`src/rtl/uart_pkg.sv`:
```
// Shared UART definitions used by the transmitter and the receiver.
// Holds the frame geometry and the line-state encoding.
package uart_pkg;

   localparam int UART_DATA_BITS = 8;
   localparam int UART_DIV_W     = 16;
   localparam int UART_IDX_W     = $clog2(UART_DATA_BITS);

   typedef enum logic [1:0] {
      IDLE,
      START,
      DATA,
      STOP
   } uart_state_e;

endpackage

```
`src/rtl/uart_sync_fifo.sv`:
```
// Single-clock FIFO with synchronous reset and occupancy count.
// Pushes while full and pops while empty are ignored.
module uart_sync_fifo #(
   parameter int WIDTH = 8,
   parameter int DEPTH = 4
) (
   input  logic                   clk,
   input  logic                   rst,
   input  logic                   push,
   input  logic [WIDTH-1:0]       wdata,
   input  logic                   pop,
   output logic [WIDTH-1:0]       rdata,
   output logic                   full,
   output logic                   empty,
   output logic [$clog2(DEPTH):0] count
);

   localparam int AW = $clog2(DEPTH);
   localparam logic [AW:0]   FULL_CNT = (AW+1)'(DEPTH);
   localparam logic [AW:0]   CNT_ONE  = (AW+1)'(1);
   localparam logic [AW-1:0] PTR_ONE  = AW'(1);

   logic [WIDTH-1:0] r_mem [DEPTH];
   logic [AW-1:0]    r_wptr;
   logic [AW-1:0]    r_rptr;
   logic [AW:0]      r_count;
   logic             w_push;
   logic             w_pop;

   assign w_push = push && !full;
   assign w_pop  = pop && !empty;
   assign full   = (r_count == FULL_CNT);
   assign empty  = (r_count == '0);
   assign count  = r_count;
   assign rdata  = r_mem[r_rptr];

   // Storage is write-only on push; contents need no reset.
   always_ff @(posedge clk) begin
      if (w_push) begin
         r_mem[r_wptr] <= wdata;
      end
   end

   // Pointers wrap naturally since DEPTH is a power of two.
   always_ff @(posedge clk) begin
      if (rst) begin
         r_wptr  <= '0;
         r_rptr  <= '0;
         r_count <= '0;
      end else begin
         if (w_push) r_wptr <= r_wptr + PTR_ONE;
         if (w_pop)  r_rptr <= r_rptr + PTR_ONE;
         if (w_push && !w_pop)      r_count <= r_count + CNT_ONE;
         else if (w_pop && !w_push) r_count <= r_count - CNT_ONE;
      end
   end

endmodule

```
`src/rtl/uart_tx_fifo.sv`:
```
// Buffered 8N1 UART transmitter with a per-frame latched bit period.
// tx lags the FSM by one register so every bit keeps its full width.
import uart_pkg::*;

module uart_tx_fifo #(
   parameter int FIFO_DEPTH = 4
) (
   input  logic                      clk,
   input  logic                      rst,
   input  logic [UART_DIV_W-1:0]     baud_div,
   input  logic                      in_valid,
   input  logic [UART_DATA_BITS-1:0] data_in,
   output logic                      in_ready,
   output logic                      tx,
   output logic                      busy
);

   localparam int CW = $clog2(FIFO_DEPTH) + 1;
   localparam logic [UART_DIV_W-1:0] CNT_ONE  = UART_DIV_W'(1);
   localparam logic [UART_IDX_W-1:0] IDX_ONE  = UART_IDX_W'(1);
   localparam logic [UART_IDX_W-1:0] LAST_IDX = UART_IDX_W'(UART_DATA_BITS - 1);

   uart_state_e               r_state;
   logic [UART_DIV_W-1:0]     r_div;
   logic [UART_DIV_W-1:0]     r_cnt;
   logic [UART_DATA_BITS-1:0] r_shift;
   logic [UART_IDX_W-1:0]     r_idx;
   logic                      r_tx;
   logic                      r_act;

   logic [UART_DATA_BITS-1:0] w_head;
   logic                      w_full;
   logic                      w_empty;
   logic [CW-1:0]             w_count;
   logic                      w_push;
   logic                      w_pop;
   logic                      w_bit_end;
   logic                      w_line;

   assign w_push    = in_valid && !w_full;
   assign w_bit_end = (r_cnt == r_div);
   assign w_pop     = !w_empty &&
                      ((r_state == IDLE) ||
                       ((r_state == STOP) && w_bit_end));

   assign in_ready = !w_full;
   assign tx       = r_tx;
   assign busy     = r_act || (w_count != 0);

   uart_sync_fifo #(
      .WIDTH (UART_DATA_BITS),
      .DEPTH (FIFO_DEPTH)
   ) u_fifo (
      .clk   (clk),
      .rst   (rst),
      .push  (w_push),
      .wdata (data_in),
      .pop   (w_pop),
      .rdata (w_head),
      .full  (w_full),
      .empty (w_empty),
      .count (w_count)
   );

   // Line level implied by the current state, before the output register.
   always_comb begin
      w_line = 1'b1;
      case (r_state)
         START:   w_line = 1'b0;
         DATA:    w_line = r_shift[0];
         default: w_line = 1'b1;
      endcase
   end

   // Frame sequencer: bit timing, shifting and back-to-back pops.
   always_ff @(posedge clk) begin
      if (rst) begin
         r_state <= IDLE;
         r_div   <= '0;
         r_cnt   <= '0;
         r_shift <= '0;
         r_idx   <= '0;
      end else begin
         unique case (r_state)
            IDLE: begin
               if (w_pop) begin
                  r_state <= START;
                  r_shift <= w_head;
                  r_div   <= baud_div;
                  r_cnt   <= '0;
               end
            end
            START: begin
               if (w_bit_end) begin
                  r_cnt   <= '0;
                  r_idx   <= '0;
                  r_state <= DATA;
               end else begin
                  r_cnt <= r_cnt + CNT_ONE;
               end
            end
            DATA: begin
               if (w_bit_end) begin
                  r_cnt   <= '0;
                  r_shift <= {1'b0, r_shift[UART_DATA_BITS-1:1]};
                  r_idx   <= r_idx + IDX_ONE;
                  if (r_idx == LAST_IDX) r_state <= STOP;
               end else begin
                  r_cnt <= r_cnt + CNT_ONE;
               end
            end
            STOP: begin
               if (w_bit_end) begin
                  r_cnt <= '0;
                  if (w_pop) begin
                     r_state <= START;
                     r_shift <= w_head;
                     r_div   <= baud_div;
                  end else begin
                     r_state <= IDLE;
                  end
               end else begin
                  r_cnt <= r_cnt + CNT_ONE;
               end
            end
         endcase
      end
   end

   // Registered line and activity flag, both one cycle behind the FSM.
   always_ff @(posedge clk) begin
      if (rst) begin
         r_tx  <= 1'b1;
         r_act <= 1'b0;
      end else begin
         r_tx  <= w_line;
         r_act <= (r_state != IDLE) || !w_empty;
      end
   end

endmodule

```
`config.mk`:
```
export PLATFORM = asap7
export DESIGN_NAME = uart_tx_fifo
export DESIGN_NICKNAME = d
export VERILOG_FILES = /design/src/rtl/uart_pkg.sv /design/src/rtl/uart_sync_fifo.sv /design/src/rtl/uart_tx_fifo.sv
export SDC_FILE = /design/constraint.sdc
export NUM_CORES = 1
export LEC_CHECK = 0
export BUFFER_PORTS_ARGS = -buffer_cell BUFx2_ASAP7_75t_R
export CAP_MARGIN = 20
export CORE_ASPECT_RATIO = 0.5
export CORE_MARGIN = 2
export CORE_UTILIZATION = 50
export CORNER = TC
export DETAILED_ROUTE_END_ITERATION = 10
export PLACE_DENSITY = 0.7
export SYNTH_ARGS = -nofsm -noshare
export SYNTH_HDL_FRONTEND = slang
export SYNTH_SLANG_ARGS = --single-unit
```
`constraint.sdc`:
```
# times in ps, capacitances in fF
create_clock -name clk -period 740 [get_ports clk]
set_input_delay 74 -clock clk [delete_from_list [all_inputs] [get_ports clk]]
set_output_delay 74 -clock clk [all_outputs]
set_load 2 [all_outputs]
```
`asap7_excerpts/config.mk`:
```
# Excerpt of asap7/config.mk
# A value set with ?= is a default, which the design's own settings replace.
export DONT_USE_CELLS          = *x1p*_ASAP7* *xp*_ASAP7*
export DONT_USE_CELLS          += SDF* ICG*
export IO_PLACER_H             ?= M4
export IO_PLACER_V             ?= M5
export PLACE_DENSITY ?= 0.60
export MIN_ROUTING_LAYER       ?= M2
export MIN_CLK_ROUTING_LAYER   ?= M4
export MAX_ROUTING_LAYER       ?= M7
```
`asap7_excerpts/tech.lef`:
```
# Excerpt of asap7/lef/asap7_tech_1x_201209.lef
LAYER M2
  TYPE ROUTING ;
  DIRECTION HORIZONTAL ;
  WIDTH 0.018 ;
  PITCH 0.045 0.036 ;
END M2
LAYER M3
  TYPE ROUTING ;
  DIRECTION VERTICAL ;
  PITCH 0.036 ;
  WIDTH 0.018 ;
END M3
LAYER M4
  TYPE ROUTING ;
  DIRECTION HORIZONTAL ;
  PITCH 0.048 ;
  WIDTH 0.024 ;
END M4
LAYER M5
  TYPE ROUTING ;
  DIRECTION VERTICAL ;
  PITCH 0.048 ;
  WIDTH 0.024 ;
END M5
LAYER M6
  TYPE ROUTING ;
  DIRECTION HORIZONTAL ;
  PITCH 0.064 ;
  WIDTH 0.032 ;
END M6
LAYER M7
  TYPE ROUTING ;
  DIRECTION VERTICAL ;
  PITCH 0.064 ;
  WIDTH 0.032 ;
  TYPE ROUTING ;
  DIRECTION VERTICAL ;
END M7
# Excerpt of asap7/lef/asap7sc7p5t_28_R_1x_220121a.lef
SITE asap7sc7p5t
  CLASS CORE ;
  SIZE 0.054 BY 0.270 ;
END asap7sc7p5t
```
`asap7_excerpts/setRC.tcl`:
```
# Excerpt of asap7/setRC.tcl
# Resistance in kohm and capacitance in fF, per um of wire. Final timing uses extracted values instead.
set_layer_rc -layer M2 -resistance 4.62311E-02 -capacitance 1.84542E-01
set_layer_rc -layer M3 -resistance 3.63251E-02 -capacitance 1.53955E-01
set_layer_rc -layer M4 -resistance 2.03083E-02 -capacitance 1.89434E-01
set_layer_rc -layer M5 -resistance 1.93005E-02 -capacitance 1.71593E-01
set_layer_rc -layer M6 -resistance 1.18619E-02 -capacitance 1.76146E-01
set_layer_rc -layer M7 -resistance 1.25311E-02 -capacitance 1.47030E-01
set_wire_rc -signal -resistance 3.23151E-02 -capacitance 1.73323E-01
set_wire_rc -clock -resistance 5.13971E-02 -capacitance 1.44549E-01
```
`asap7_excerpts/cells.lib`:
```
/* An excerpt, not the whole library; the values are those that the flow read. It holds, for a
   selection of cell families, the type with the most total area after synthesis of the first run.
   It also covers part of the worst setup path after synthesis of the first run. Delay tables are
   given for some arcs of that path. Of an arc's conditions, only those that set its delay on the
   path are kept. The other tables are samples, cut to their first index points. Units and nominal
   conditions, the same in each file, are given once. Other cells, attributes and tables are
   omitted. */
/* asap7/lib/NLDM/asap7sc7p5t_AO_RVT_TT_nldm_211120.lib.gz */
library (asap7sc7p5t_AO_RVT_TT_nldm_211120) {
  delay_model : table_lookup;
  capacitive_load_unit (1,ff);
  leakage_power_unit : "1pW";
  time_unit : "1ps";
  voltage_unit : "1V";
  input_threshold_pct_fall : 50;
  input_threshold_pct_rise : 50;
  nom_temperature : 25;
  nom_voltage : 0.7;
  output_threshold_pct_fall : 50;
  output_threshold_pct_rise : 50;
  slew_lower_threshold_pct_fall : 10;
  slew_lower_threshold_pct_rise : 10;
  slew_upper_threshold_pct_fall : 90;
  slew_upper_threshold_pct_rise : 90;
  operating_conditions (PVT_0P7V_25C) {
    process : 1;
    temperature : 25;
    voltage : 0.7;
  }
  cell (AO21x1_ASAP7_75t_R) {
    area : 0.08748;
    leakage_power () {
      value : 121.333;
    }
    pin (Y) {
      direction : output;
      function : "(A1 * A2) + (B)";
      max_capacitance : 46.08;
    }
    pin (A1) {
      direction : input;
      capacitance : 0.556025;
      rise_capacitance : 0.556025;
      fall_capacitance : 0.547479;
    }
    pin (A2) {
      direction : input;
      capacitance : 0.57002;
      rise_capacitance : 0.57002;
      fall_capacitance : 0.56961;
    }
    pin (B) {
      direction : input;
      capacitance : 0.570737;
      rise_capacitance : 0.56451;
      fall_capacitance : 0.570737;
    }
  }
}
/* asap7/lib/NLDM/asap7sc7p5t_INVBUF_RVT_TT_nldm_220122.lib.gz */
library (asap7sc7p5t_INVBUF_RVT_TT_nldm_211120) {
  lu_table_template (delay_template_7x7_x1) {
    variable_1 : input_net_transition;
    variable_2 : total_output_net_capacitance;
  }
  cell (BUFx12f_ASAP7_75t_R) {
    area : 0.26244;
    pin (Y) {
      direction : output;
      function : "A";
      max_capacitance : 368.64;
      timing () {
        related_pin : "A";
        timing_sense : positive_unate;
        timing_type : combinational;
        cell_fall (delay_template_7x7_x1) {
          index_1 ("5, 10, 20, 40, 80, 160, 320");
          index_2 ("5.76, 11.52, 23.04, 46.08, 92.16, 184.32, 368.64");
          values ( \
            "16.2531, 18.6136, 22.5512, 29.5339, 42.7988, 68.9533, 121.104", \
            "18.1214, 20.4883, 24.4453, 31.4325, 44.7167, 70.8636, 122.995", \
            "21.6225, 23.9807, 27.9103, 34.9016, 48.1752, 74.3416, 126.496", \
            "27.5888, 30.0249, 34.0631, 41.1239, 54.4568, 80.5981, 132.747", \
            "35.7581, 38.3931, 42.6129, 49.87, 63.2443, 89.4197, 141.538", \
            "46.9161, 49.8208, 54.4359, 61.9201, 75.4442, 101.596, 153.748", \
            "62.2664, 65.6266, 70.7808, 78.7848, 92.6449, 118.666, 170.649" \
          );
        }
      }
    }
    pin (A) {
      direction : input;
      capacitance : 2.34288;
      rise_capacitance : 2.34288;
      fall_capacitance : 2.34141;
    }
  }
}
/* asap7/lib/NLDM/asap7sc7p5t_OA_RVT_TT_nldm_211120.lib.gz */
library (asap7sc7p5t_OA_RVT_TT_nldm_211120) {
  lu_table_template (delay_template_7x7_x1) {
    variable_1 : input_net_transition;
    variable_2 : total_output_net_capacitance;
  }
  cell (OA211x2_ASAP7_75t_R) {
    area : 0.11664;
    leakage_power () {
      value : 158.446;
    }
    pin (Y) {
      direction : output;
      function : "(A1 * B * C) + (A2 * B * C)";
      max_capacitance : 92.16;
      timing () {
        related_pin : "B";
        timing_sense : positive_unate;
        timing_type : combinational;
        when : "(A1 * !A2 * C)";
        cell_rise (delay_template_7x7_x1) {
          index_1 ("5, 10, 20, 40, 80, 160, 320");
          index_2 ("1.44, 2.88, 5.76, 11.52, 23.04, 46.08, 92.16");
          values ( \
            "26.8818, 31.0281, 37.9467, 50.1632, 73.3095, 118.95, 209.947", \
            "28.1596, 32.3016, 39.224, 51.4423, 74.5994, 120.24, 211.237", \
            "30.5514, 34.6914, 41.607, 53.8302, 76.9886, 122.632, 213.629", \
            "35.2752, 39.3389, 46.2939, 58.5393, 81.6918, 127.335, 218.341", \
            "41.9264, 46.1961, 53.2508, 65.6439, 88.9359, 134.556, 225.561", \
            "51.2386, 55.7007, 62.8966, 75.3575, 98.6888, 144.629, 235.633", \
            "61.6495, 66.6284, 74.2375, 86.9493, 110.284, 155.894, 247.075" \
          );
        }
      }
    }
    pin (A1) {
      direction : input;
      capacitance : 0.488092;
      rise_capacitance : 0.483123;
      fall_capacitance : 0.488092;
    }
    pin (A2) {
      direction : input;
      capacitance : 0.516908;
      rise_capacitance : 0.516651;
      fall_capacitance : 0.516908;
    }
    pin (B) {
      direction : input;
      capacitance : 0.393812;
      rise_capacitance : 0.393812;
      fall_capacitance : 0.387549;
    }
    pin (C) {
      direction : input;
      capacitance : 0.404454;
      rise_capacitance : 0.404454;
      fall_capacitance : 0.395856;
    }
  }
}
/* asap7/lib/NLDM/asap7sc7p5t_SEQ_RVT_TT_nldm_220123.lib */
library (asap7sc7p5t_SEQ_RVT_TT_nldm_220123) {
  power_lut_template (passive_power_template_7x1) {
    variable_1 : input_transition_time;
  }
  cell (DFFHQNx1_ASAP7_75t_R) {
    area : 0.2916;
    leakage_power () {
      value : 229.737;
    }
    pin (QN) {
      direction : output;
      function : "IQN";
      max_capacitance : 46.08;
    }
    pin (CLK) {
      direction : input;
      capacitance : 0.474736;
      rise_capacitance : 0.474467;
      fall_capacitance : 0.474736;
      internal_power () {
        when : "(!D * !QN)";
        fall_power (passive_power_template_7x1) {
          index_1 ("5, 10, 20");
          values ( \
            "0.573837, 0.570405, 0.564506" \
          );
        }
      }
    }
    pin (D) {
      direction : input;
      capacitance : 0.558822;
      rise_capacitance : 0.558822;
      fall_capacitance : 0.555706;
    }
    ff (IQN,IQNN) {
      clocked_on : "CLK";
      next_state : "!D";
    }
  }
}
/* asap7/lib/NLDM/asap7sc7p5t_SIMPLE_RVT_TT_nldm_211120.lib.gz */
library (asap7sc7p5t_SIMPLE_RVT_TT_nldm_211120) {
  lu_table_template (delay_template_7x7_x1) {
    variable_1 : input_net_transition;
    variable_2 : total_output_net_capacitance;
  }
  cell (NAND2x1_ASAP7_75t_R) {
    area : 0.08748;
    leakage_power () {
      value : 91.2355;
    }
    pin (Y) {
      direction : output;
      function : "(!A) + (!B)";
      max_capacitance : 46.08;
    }
    pin (A) {
      direction : input;
      capacitance : 0.990183;
      rise_capacitance : 0.990183;
      fall_capacitance : 0.953971;
    }
    pin (B) {
      direction : input;
      capacitance : 0.990331;
      rise_capacitance : 0.988843;
      fall_capacitance : 0.990331;
    }
  }
  cell (NOR2x1_ASAP7_75t_R) {
    area : 0.08748;
    leakage_power () {
      value : 82.0628;
    }
    pin (Y) {
      direction : output;
      function : "(!A * !B)";
      max_capacitance : 46.08;
    }
    pin (A) {
      direction : input;
      capacitance : 1.00136;
      rise_capacitance : 0.963743;
      fall_capacitance : 1.00136;
    }
    pin (B) {
      direction : input;
      capacitance : 1.01718;
      rise_capacitance : 1.01718;
      fall_capacitance : 1.01471;
    }
  }
  cell (OR4x2_ASAP7_75t_R) {
    area : 0.11664;
    pin (Y) {
      direction : output;
      function : "(A) + (B) + (C) + (D)";
      max_capacitance : 92.16;
      timing () {
        related_pin : "C";
        timing_sense : positive_unate;
        timing_type : combinational;
        cell_fall (delay_template_7x7_x1) {
          index_1 ("5, 10, 20, 40, 80, 160, 320");
          index_2 ("1.44, 2.88, 5.76, 11.52, 23.04, 46.08, 92.16");
          values ( \
            "44.7413, 49.4494, 56.8779, 68.85, 89.5231, 127.888, 203.012", \
            "45.8461, 50.5605, 57.9563, 69.9492, 90.625, 128.997, 204.112", \
            "47.8469, 52.5477, 59.9689, 71.9651, 92.6426, 131.021, 206.156", \
            "51.6938, 56.399, 63.8025, 75.8111, 96.4744, 134.856, 209.976", \
            "58.6357, 63.4985, 71.0596, 83.1604, 103.912, 142.257, 217.397", \
            "69.1344, 74.1468, 81.9923, 94.4031, 115.527, 154.261, 229.471", \
            "85.9648, 91.3487, 99.5833, 112.574, 134.022, 172.977, 248.515" \
          );
        }
      }
    }
    pin (A) {
      direction : input;
      capacitance : 0.594252;
      rise_capacitance : 0.594252;
      fall_capacitance : 0.593237;
    }
    pin (B) {
      direction : input;
      capacitance : 0.551577;
      rise_capacitance : 0.539858;
      fall_capacitance : 0.551577;
    }
    pin (C) {
      direction : input;
      capacitance : 0.548324;
      rise_capacitance : 0.536945;
      fall_capacitance : 0.548324;
    }
    pin (D) {
      direction : input;
      capacitance : 0.565738;
      rise_capacitance : 0.553435;
      fall_capacitance : 0.565738;
    }
  }
}
```
==> The excerpt's cells in the synthesized netlist of the first run <==
{ "synth_cells_by_type": {"columns": ["cell", "n", "total_area_um2"], "rows": [
  ["DFFHQNx1", 88, 25.661],
  ["OA211x2", 42, 4.899],
  ["AO21x1", 44, 3.849],
  ["NOR2x1", 38, 3.324],
  ["NAND2x1", 32, 2.799],
  ["OR4x2", 5, 0.583],
  ["BUFx12f", 2, 0.525],
  ["other types (28)", 224, 22.351],
  ["all cells", 475, 63.992]
]} }

==> Worst setup path after synthesis of the first run, arc by arc <==
No wires, ideal clock.
{ "synth_launch": {"path_type": "reg-to-reg", "launch_clock_arrival_ps": 0.0} }
{ "synth_path_arcs": {"columns": ["cell", "arc", "edge_in_out", "input_slew_ps", "load_cap_fF", "arc_delay_ps", "t_out_ps"], "rows": [
  ["DFFHQNx1", "CLK->QN", "rise->fall", 0.0, 3.56, 60.2, 60.2],
  ["XOR2x2", "A->Y", "fall->fall", 39.3, 0.55, 34.8, 95.0],
  ["OR4x2", "C->Y", "fall->fall", 9.4, 2.44, 49.0, 143.9],
  ["OR2x2", "A->Y", "fall->fall", 20.9, 3.37, 31.9, 175.8],
  ["OA31x2", "A1->Y", "fall->fall", 17.7, 2.34, 29.3, 205.2],
  ["BUFx12f", "A->Y", "fall->fall", 16.5, 10.13, 22.2, 227.3],
  ["BUFx12f", "A->Y", "fall->fall", 11.4, 9.53, 20.2, 247.5],
  ["OAI21x1", "A2->Y", "fall->rise", 11.0, 0.39, 10.6, 258.1],
  ["OA211x2", "B->Y", "rise->rise", 12.8, 0.56, 26.3, 284.4]
]} }
{ "synth_capture": {"arrival_ps": 284.4, "required_ps": 719.9, "setup_slack_ps": 435.4} }

==> results.tsv, run 1 <==
stage	metric	value	unit
pwr	p_int	392.2	uW
placed_design	dp_hpwl	752.1	um
cts	cts-htree-levels	3	
min_path	hold_depth	2	
global_routing	grt_pass1_vias	3747	
logic_synthesis	ys_warn_count	1	
route	routed_wirelength	1092	um
die	initial_core_util	51.30	%
layout	multi_input_area	33.61	um^2
logic_synthesis	post-synth-top-area-cell	DFFHQNx1	
pwr	leakagePower	57.36	nW
logic_synthesis	ys_ff_latch	88	
die	rows	29	
logic_synthesis	syn-cell-area	63.99	um^2
flow_run	max_cap_violations	0	
die	core_area	124.7	um^2
worst_setup_path	critPathKind	reg -> out	
pwr	pwr-share-comb	42.1	%
layout	fillers	633	
sta	maxSlewViolCount	0	
cts	postCtsSetupBuffers	0	
logic_synthesis	avgSynthCellArea	0.1347	um^2
global_routing	grt_max_degree	37	
logic_synthesis	ys_top_cells_by_count	DFFHQNx1, AO21x1, OA211x2	
global_routing	grt_usage	5.547	%
cts	cts_tree	done	
die	ios	30	
logic_synthesis	synth_seq_area_share	40.10	%
layout	drive_above_1_share	32.19	%
cts	cts_sinks	88	
layout	fin_nets	516	
logic_synthesis	yosysMostFrequentCell	DFFHQNx1	
sta	slew_headroom	27.59	%
route	drc	0	
pwr	power_per_cell_area	9118	nW/um^2
pwr	seq_power_share	41.1	%
sta	finalHoldViolCount	0	
min_path	hp-start	rst	
sta	worstMarginPinSlew	231.7	ps
worst_setup_path	r2r_slack	404	ps
logic_synthesis	netlist.area_leader.share	40.10	%
sta	fmax	2499	MHz
route	wire_per_inst	1.978	um
worst_setup_path	required	666	ps
placed_design	gp_routability_congestion	0.5316	
layout	n_antenna_cell	0	
logic_synthesis	synth_ff_type	DFFHQNx1	
worst_setup_path	r2r_cells	6	
route	drtIter0Drc	110	
min_path	hold_class	in -> reg	
worst_setup_path	worst_setup_path_start_kind	flop	
pwr	power	611.1	uW
pwr	ir_drop	3.545	mV
sta	rsz0062_at_grt	false	
worst_setup_path	timing.rr.end	r_cnt[10]	
pwr	p_switching	218.8	uW
logic_synthesis	ys_types	35	
cts	clk_pin_slew	28	ps
cts	root_buffer	BUFx4	
logic_synthesis	ys_top_cells_by_area	DFFHQNx1, OA211x2, AO21x1	
sta	clock_skew	4.750	ps
route	via_per_inst	7.406	
sta	fin_crit	400.2	ps
layout	area.sequential	25.66	um^2
worst_setup_path	end_kind	primary output	
cts	clkLatencyLatePin	66	ps
outcome	outcome	finished, final reports clean	
sta	setup_viol	0	
cts	cts_hold_buf	0	
global_routing	grt_pass1_wl	1774	um
sta	tns	0	ps
placed_design	io_buffers	29	
route	vias	4088	
pwr	clkPwrFrac	16.8	%
layout	area_growth	4.739	%
logic_synthesis	async_flop_share	0	%
logic_synthesis	syn_inst	475	
die	die_w	20.00	um
pwr	swShare	35.81	%
global_routing	grt_overflow_total	0	
worst_setup_path	arrival	326	ps
min_path	worstHoldEndpoint	r_idx[2]	
cts	cts_resized	0	
worst_setup_path	critPathMaxFanout	20	
die	die_h	12.00	um
cts	numCtsBuffers	9	
route	first_pass_iters	4	
logic_synthesis	synth.net_count	502	
layout	final_core_util	53.73	%
cts	cts_buffer_depth	2	
worst_setup_path	reg2reg_from	r_cnt[0]	
route	drtAntennaViolNets	0	
die	die-area	240.0	um^2
sta	post-route-period-util	54.08	%
-- routing by layer --
layer  global-route usage [%]  routed length (um)  vias to the layer above
M5                      1.463                  33                        0
M6                          0                   0                        0
M1                          -                   -                     1674
M2                      13.41                 493                     2242
M7                          0                   0                        -
M3                      10.17                 497                      144
M4                      1.938                  68                       28
-- flip-flops by register name, indices dropped and copies added (netlist names), named ones only --
register and count:
u_fifo.count 3, u_fifo.r_wptr 2, tx 1, r_div 16, r_idx 3, r_shift 8
r_cnt 16, r_state 2, u_fifo.r_rptr 2, r_act 1, u_fifo.r_mem 32
-- worst max-delay path, stage by stage (launching register included) --
cell and delay [ps]:
DFFHQNx1 81, AND3x1 124, NAND2x1 19, BUFx2 30
-- through the flow --
step / cells / hold WS, ps / area, um^2 / worst slack [ps]
after CTS: 552 / 27.45 / 67.02 / 337.0
after floorplan: 475 / 59.23 / 63.99 / 435.4
after global placement: 536 / 61.02 / 64.82 / 399.9
after global routing: 552 / 26.92 / 67.02 / 323.3
after detailed placement: 536 / 61.79 / 64.82 / 404.5
final: 552 / 27.86 / 67.02 / 339.8
-- cell type report --
type	count	share of cell area, %
Multi-Input combinational cell	322	50.14
Inverter	38	2.480
Timing Repair Buffer	30	3.285
Tap cell	58	2.523
Clock inverter	3	0.4786
Clock buffer	13	2.806
Sequential cell	88	38.29
-- power groups by stage --
stage               Combinational (mW)  Sequential [mW]  Clock, mW
floorplan                        0.264            0.250          0
global placement                 0.256            0.259          0
detailed placement               0.257            0.259          0
CTS                              0.258            0.252      0.104
global route                     0.270            0.254      0.108
finish                           0.257            0.251      0.103
-- kinds of logic (layout without fill, tap and decap cells) --
logic type             Yosys count  in the layout  synth area share (%)
XOR/XNOR                        21             21                 5.286
AND/OR/NAND/NOR                162            162                 23.65
AO/OA/AOI/OAI                  139            139                 23.58
flip-flops                      88             88                 40.10
buffers and inverters           65             84                 7.382
-- worst max path at each step --
| stage | cells past startpoint | to | start |
|---|---|---|---|
| 6_report | 3 | busy | u_fifo.count[2] |
| 3_5_place_dp | 5 | u_fifo.count[1] | u_fifo.count[2] |
| 3_3_place_gp | 4 | flop | u_fifo.count[2] |
| 5_1_grt | 3 | busy | u_fifo.count[2] |
| 2_1_floorplan | 8 | r_div[7] | r_cnt[2] |
| 4_1_cts | 3 | busy | u_fifo.count[2] |
-- placed cells by master, fill, tap and decap left out, drive strengths merged --
cell type / instances
AO221: 1
AND3: 23
OA211: 42
NOR3: 1
AND5: 1
DFFHQN: 88
AO32: 1
OAI21: 21
OR4: 11
XOR2: 18
AOI211: 1
NAND2: 33
NOR2: 40
INV: 41
AND4: 13
BUF: 43
AO21: 45
AND2: 8
AO31: 1
OR3: 20
OR2: 12
OA31: 2
XNOR2: 3
AOI21: 8
OA21: 17
Power figures use the tool's default switching activity.
==> inputs of run 2 (changes only) <==
- ABC_AREA: not set -> 1
- clock period: 740 -> 370 ps (I/O delays scaled with it)
==> results.tsv, run 2 <==
stage	metric	value	unit
route	drtIter0Drc	83	
sta	tns	0	ps
cts	cts-htree-levels	3	
cts	root_buffer	BUFx4	
die	ios	30	
logic_synthesis	ys_top_cells_by_area	DFFHQNx1, AO21x1, NOR2x1	
worst_setup_path	reg2reg_from	r_cnt[6]	
worst_setup_path	end_kind	flop	
sta	fin_crit	323.5	ps
logic_synthesis	synth.net_count	529	
worst_setup_path	critPathMaxFanout	16	
cts	cts_hold_buf	8	
logic_synthesis	synth_ff_type	DFFHQNx1	
cts	cts_tree	done	
logic_synthesis	ys_types	33	
cts	cts_sinks	88	
worst_setup_path	crit_path_max_incr_delay	73	ps
placed_design	dp_hpwl	730.8	um
sta	slew_headroom	50.88	%
worst_setup_path	path_depth	10	
layout	area_growth	7.665	%
layout	final_core_util	56.34	%
logic_synthesis	avgSynthCellArea	0.1322	um^2
global_routing	grt_usage	5.131	%
die	die_w	20.30	um
layout	final_cell_mix	DFFHQNx1, AO21x1, NOR2x1, NAND2x1, BUFx2	
worst_setup_path	crit_path_start	r_cnt[6]	
logic_synthesis	ys_top_cells_by_count	DFFHQNx1, AO21x1, NOR2x1	
route	first_pass_iters	4	
global_routing	grt_max_degree	23	
worst_setup_path	cp-endpoint	r_div[11]	
worst_setup_path	critPathKind	reg -> reg	
placed_design	gp_routability_congestion	0.5468	
logic_synthesis	ys_warn_count	1	
logic_synthesis	async_flop_share	0	%
route	wire_per_inst	1.677	um
logic_synthesis	yosysMostFrequentCell	DFFHQNx1	
global_routing	use_m4	1.870	%
worst_setup_path	slowest_stage	DFFHQNx1	
route	vias	3968	
logic_synthesis	ys_ff_latch	88	
sta	maxSlewViolCount	0	
worst_setup_path	timing.rr.end	r_div[11]	
cts	clkLatencyLatePin	65	ps
pwr	ir_drop	7.377	mV
pwr	leakagePower	62.27	nW
global_routing	use_m3	9.422	%
global_routing	top_usage_layer	M2	
cts	clk_pin_slew	28	ps
flow_run	max_cap_violations	0	
logic_synthesis	syn-cell-area	66.38	um^2
route	drtAntennaViolNets	0	
sta	clock_skew	5.010	ps
worst_setup_path	path_cells	XOR2x2, NOR2x2, NAND2x2, NOR2x2, NAND2x2, AOI21x1, BUFx3, NOR2x1, AO21x1, AND2x4	
sta	worstMarginPinSlew	157.2	ps
route	via_per_inst	6.613	
worst_setup_path	cpLargestDelayFamily	simple AND/OR/NAND/NOR gates	
die	die-area	246.5	um^2
min_path	hold_class	in -> reg	
layout	n_antenna_cell	0	
sta	setup_viol	0	
die	initial_core_util	52.33	%
die	core_area	126.8	um^2
worst_setup_path	required	424	ps
layout	top_register	u_fifo.r_mem	
worst_setup_path	worst_setup_path_start_kind	flop	
die	rows	29	
pwr	power_per_cell_area	21450	nW/um^2
sta	rsz0062_at_grt	false	
logic_synthesis	synth_seq_area_share	38.66	%
layout	largest_register_ffs	32	
placed_design	io_buffers	29	
cts	cts_resized	0	
cts	numCtsBuffers	9	
cts	postCtsSetupBuffers	0	
layout	final_common_cell	DFFHQNx1	
logic_synthesis	post-synth-top-area-cell	DFFHQNx1	
die	die_h	12.15	um
global_routing	m2_usage	12.43	%
worst_setup_path	arrival	377	ps
route	routed_wirelength	1006	um
sta	finalHoldViolCount	0	
logic_synthesis	netlist.area_leader.share	38.66	%
route	drc	0	
sta	hold_ws	3.887	ps
placed_design	dp_cells	576	
global_routing	grt_overflow_total	0	
outcome	outcome	finished, final reports clean	
sta	post-route-period-util	87.44	%
layout	fin_nets	564	
global_routing	grt_pass1_vias	3718	
logic_synthesis	syn_inst	502	
worst_setup_path	r2r_cells	10	
worst_setup_path	path_buf_inv	1	
worst_setup_path	r2r_slack	46	ps
cts	cts_buffer_depth	2	
layout	drive_above_1_share	35.61	%
layout	top_regs	u_fifo.r_mem: 32 flops, r_cnt: 16 flops, r_div: 16 flops	
sta	fmax	3091	MHz
global_routing	grt_pass1_wl	1687	um
layout	instances_no_fill	600	
-- run 2: cell count changes after synthesis, moves of 13 or more --
cell     change
OA21x2      +20
AO21x1      +23
AND2x2      +21
OA211x2     -39
NOR2x1      +19
OAI21x1     -13
NAND2x1     +20
AND4x1      -13
-- run 2: how the worst min path moves through the flow --
stage,startpoint,end,cells after the start
final,rst,u_fifo.count[1],2
after global routing,rst,u_fifo.count[1],2
after CTS,rst,u_fifo.count[1],2
after detailed placement,r_cnt[13],r_cnt[13],1
after global placement,r_cnt[13],r_cnt[13],1
after floorplan,data_in[6],u_fifo.r_mem[1][6],1
-- run 2: cell type report --
class | instances | area (um^2)
tap | 58 | 1.691
clock inverter | 3 | 0.2479
inverter | 33 | 1.531
multi-input combinational | 359 | 37.19
clock buffer | 13 | 1.662
fill | 677 | 55.37
sequential | 88 | 25.66
timing repair buffer | 46 | 3.485
-- run 2: through the flow --
step,setup WS (ps),total power [mW],cell area (um^2)
2_1_floorplan,64.31,1.311,66.38
3_3_place_gp,48.01,1.360,68.98
3_5_place_dp,45.57,1.363,68.98
4_1_cts,44.92,1.542,71.47
5_1_grt,30.13,1.596,71.47
6_report,46.48,1.533,71.47
-- run 2: logic make-up after synthesis --
logic type	Yosys count	share of synthesized area (%)
simple gates	197	29.15
xor+xnor	29	7.072
flops	88	38.66
buf+inv	55	5.315
compound gates	133	19.81
-- run 2: layer usage --
metal  wire length [um]  up-vias
M1                    -     1701
M2                  463     2128
M3                  456      110
M4                   53       29
M5                   32        0
M6                    0        0
M7                    0        -
-- run 2: power by group --
group	leakage, nW	switching, mW	internal, mW	total, mW
clock	2.41	0.0981	0.0871	0.185
combinational	40.1	0.415	0.389	0.804
sequential	19.7	0.0811	0.463	0.545
total	62.3	0.594	0.939	1.53
==> inputs of run 3 (changes only) <==
- PLACE_DENSITY: 0.7 -> 0.72
- SYNTH_HIERARCHICAL: not set -> 1
- SYNTH_MINIMUM_KEEP_SIZE: not set -> 0
- clock period: 370 -> 266 ps (I/O delays scaled with it)
==> results.tsv, run 3 <==
stage	metric	value	unit
route	via_per_inst	6.384	
worst_setup_path	worst_setup_path_start_kind	flop	
cts	cts_tree	done	
logic_synthesis	synth.net_count	577	
logic_synthesis	synth_ff_type	DFFHQNx1	
die	rows	31	
sta	clock_skew	4.967	ps
sta	fin_crit	286.0	ps
pwr	power_per_cell_area	28930	nW/um^2
global_routing	grt_max_degree	25	
logic_synthesis	post-synth-top-area-cell	DFFHQNx1	
logic_synthesis	netlist.area_leader.share	35.10	%
worst_setup_path	path_buf_inv	1	
placed_design	io_buffers	29	
logic_synthesis	ys_ff_latch	88	
global_routing	grt_pass1_vias	4861	
worst_setup_path	critPathMaxFanout	3	
pwr	ir_drop	9.996	mV
worst_setup_path	crit_path_max_incr_delay	60	ps
logic_synthesis	syn-cell-area	73.10	um^2
layout	largest_register_ffs	32	
sta	rsz0062_at_grt	true	
logic_synthesis	ys_warn_count	33	
layout	instances_no_fill	760	
worst_setup_path	arrival	338	ps
sta	slew_headroom	64.52	%
layout	fin_nets	720	
layout	final_cell_mix	DFFHQNx1, BUFx2, INVx1, BUFx3, AO21x1	
sta	setup_ws	-19.97	ps
route	vias	4852	
sta	post-route-period-util	107.5	%
layout	drive_above_1_share	43.27	%
worst_setup_path	critPathKind	reg -> reg	
global_routing	grt_pass1_wl	2176	um
die	core_area	142.4	um^2
layout	top_regs	u_fifo/r_mem: 32 flops, r_cnt: 16 flops, r_div: 16 flops	
sta	setup_viol	77	
route	wire_per_inst	1.695	um
placed_design	dp_cells	680	
layout	final_common_cell	DFFHQNx1	
global_routing	grt_usage	6.081	%
worst_setup_path	required	318	ps
logic_synthesis	avgSynthCellArea	0.1329	um^2
sta	maxSlewViolCount	0	
pwr	power	2.617	mW
route	first_pass_iters	4	
placed_design	dp_hpwl	903.5	um
outcome	outcome	complete, but fails checks	
worst_setup_path	path_cells	XOR2x2, NOR2x1, NAND2x2, NOR2x2, AOI21x1, NOR2x2, OAI21x1, BUFx3, OR3x1, AND3x1	
cts	clk_pin_slew	29	ps
logic_synthesis	async_flop_share	0	%
layout	top_register	u_fifo/r_mem	
outcome	violations	setup timing	
cts	clkLatencyLatePin	66	ps
worst_setup_path	cp_common_cell	NOR2x2	
route	drc	0	
sta	finalHoldViolCount	0	
sta	fmax	3497	MHz
layout	area_growth	23.73	%
cts	cts_sinks	88	
route	drtAntennaViolNets	0	
worst_setup_path	cpLargestDelayFamily	simple AND/OR/NAND/NOR gates	
cts	root_buffer	BUFx4	
logic_synthesis	ys_top_cells_by_area	DFFHQNx1, NAND2x1, AOI21x1	
logic_synthesis	yosysMostFrequentCell	DFFHQNx1	
logic_synthesis	ys_top_cells_by_count	DFFHQNx1, INVx1, NAND2x1	
worst_setup_path	end_kind	flop	
logic_synthesis	ys_types	30	
placed_design	gp_routability_congestion	0.5344	
sta	worstMarginPinSlew	113.5	ps
route	routed_wirelength	1288	um
cts	numCtsBuffers	9	
pwr	leakagePower	84.97	nW
global_routing	grt_overflow_total	0	
cts	cts-htree-levels	3	
die	initial_core_util	51.35	%
die	ios	30	
die	die_h	12.55	um
min_path	hold_class	in -> reg	
placed_design	place_ws	-23.17	ps
cts	cts_buffer_depth	2	
layout	final_core_util	63.53	%
worst_setup_path	slowest_stage	DFFHQNx1	
route	drtIter0Drc	100	
layout	n_antenna_cell	0	
die	die-area	264.8	um^2
logic_synthesis	syn_inst	550	
logic_synthesis	synth_seq_area_share	35.10	%
die	die_w	21.10	um
flow_run	max_cap_violations	0	
==> run 3: changes by cell type after synthesis, sizes merged, moves of 11 or more <==
cell and delta:
INV +35, OAI21 +31, AOI21 +26, NOR2 -25, NAND3 +24, AO21 -21
AND2 -20, AND3 -11
==> run 3: kinds of logic (layout without fill, tap and decap cells) <==
family / count (synthesis) / count (layout) / share of synthesized area [%]
and+or+nand+nor: 175 / 175 / 25.97
AOI/OAI and AO/OA: 168 / 168 / 24.21
buffers and inverters: 93 / 241 / 8.736
DFF: 88 / 88 / 35.10
xor gates and xnor gates: 26 / 26 / 5.983
==> run 3: repair_timing <==
item	4_1_cts	5_1_grt
setup endpoints to repair	71	79
gates cloned	4	0
pin swaps	18	17
hold endpoints to repair	56	6
resized for setup	20	29
setup buffers	11	5
hold buffers	42	5
==> run 3: final cells by class <==
cell class,instances,area [um^2]
clock inverters,4,0.6707
well taps,62,1.808
multi-input cells,369,43.17
fillers,703,51.92
repair buffers,157,14.11
flip-flops and latches,88,25.66
clock buffers,12,1.866
inverters,68,3.164
==> run 3: through the flow <==
stage	setup TNS (ps)	hold slack, ps	area (um^2)
after global routing	-1577	-0.9670	90.45
after CTS	-509.7	0.01213	88.15
after floorplan	-1530	35.57	74.02
final	-777.4	1.755	90.45
after global placement	-589.8	56.99	80.66
after detailed placement	-821.6	57.64	80.66
==> run 3: power by group <==
| group | switching, mW | internal (mW) | total, mW |
|---|---|---|---|
| clock | 0.153 | 0.150 | 0.303 |
| sequential | 0.123 | 0.657 | 0.780 |
| combinational | 0.834 | 0.699 | 1.53 |
| total | 1.11 | 1.51 | 2.62 |
==> run 3: metal layers <==
layer | part of all wire (%) | wire length (um) | vias to the layer above | global-route usage, %
M7 | 0 | 0 | - | 0
M2 | 41 | 522 | 2639 | 13.22
M5 | 2.7 | 35 | 0 | 1.734
M3 | 52 | 664 | 136 | 12.95
M1 | - | - | 2048 | -
M4 | 5.1 | 66 | 29 | 1.399
M6 | 0 | 0 | 0 | 0
==> run 3: worst paths after layout <==
check | slack (ps) | cells after the start | end | startpoint
max | -20 | 10 | u_fifo/r_rptr[1] | r_cnt[15]
min | 2 | 4 | r_div[10] | baud_div[10]
max reg2reg | -20 | 10 | u_fifo/r_rptr[1] | r_cnt[15]
min reg2reg | 63 | 3 | r_shift[3] | r_shift[3]
==> run 3: tightest hold or removal path: stages <==
cell and delay [ps]:
BUFx2 15, BUFx2 18, NAND3x1 15, AOI21x1 10
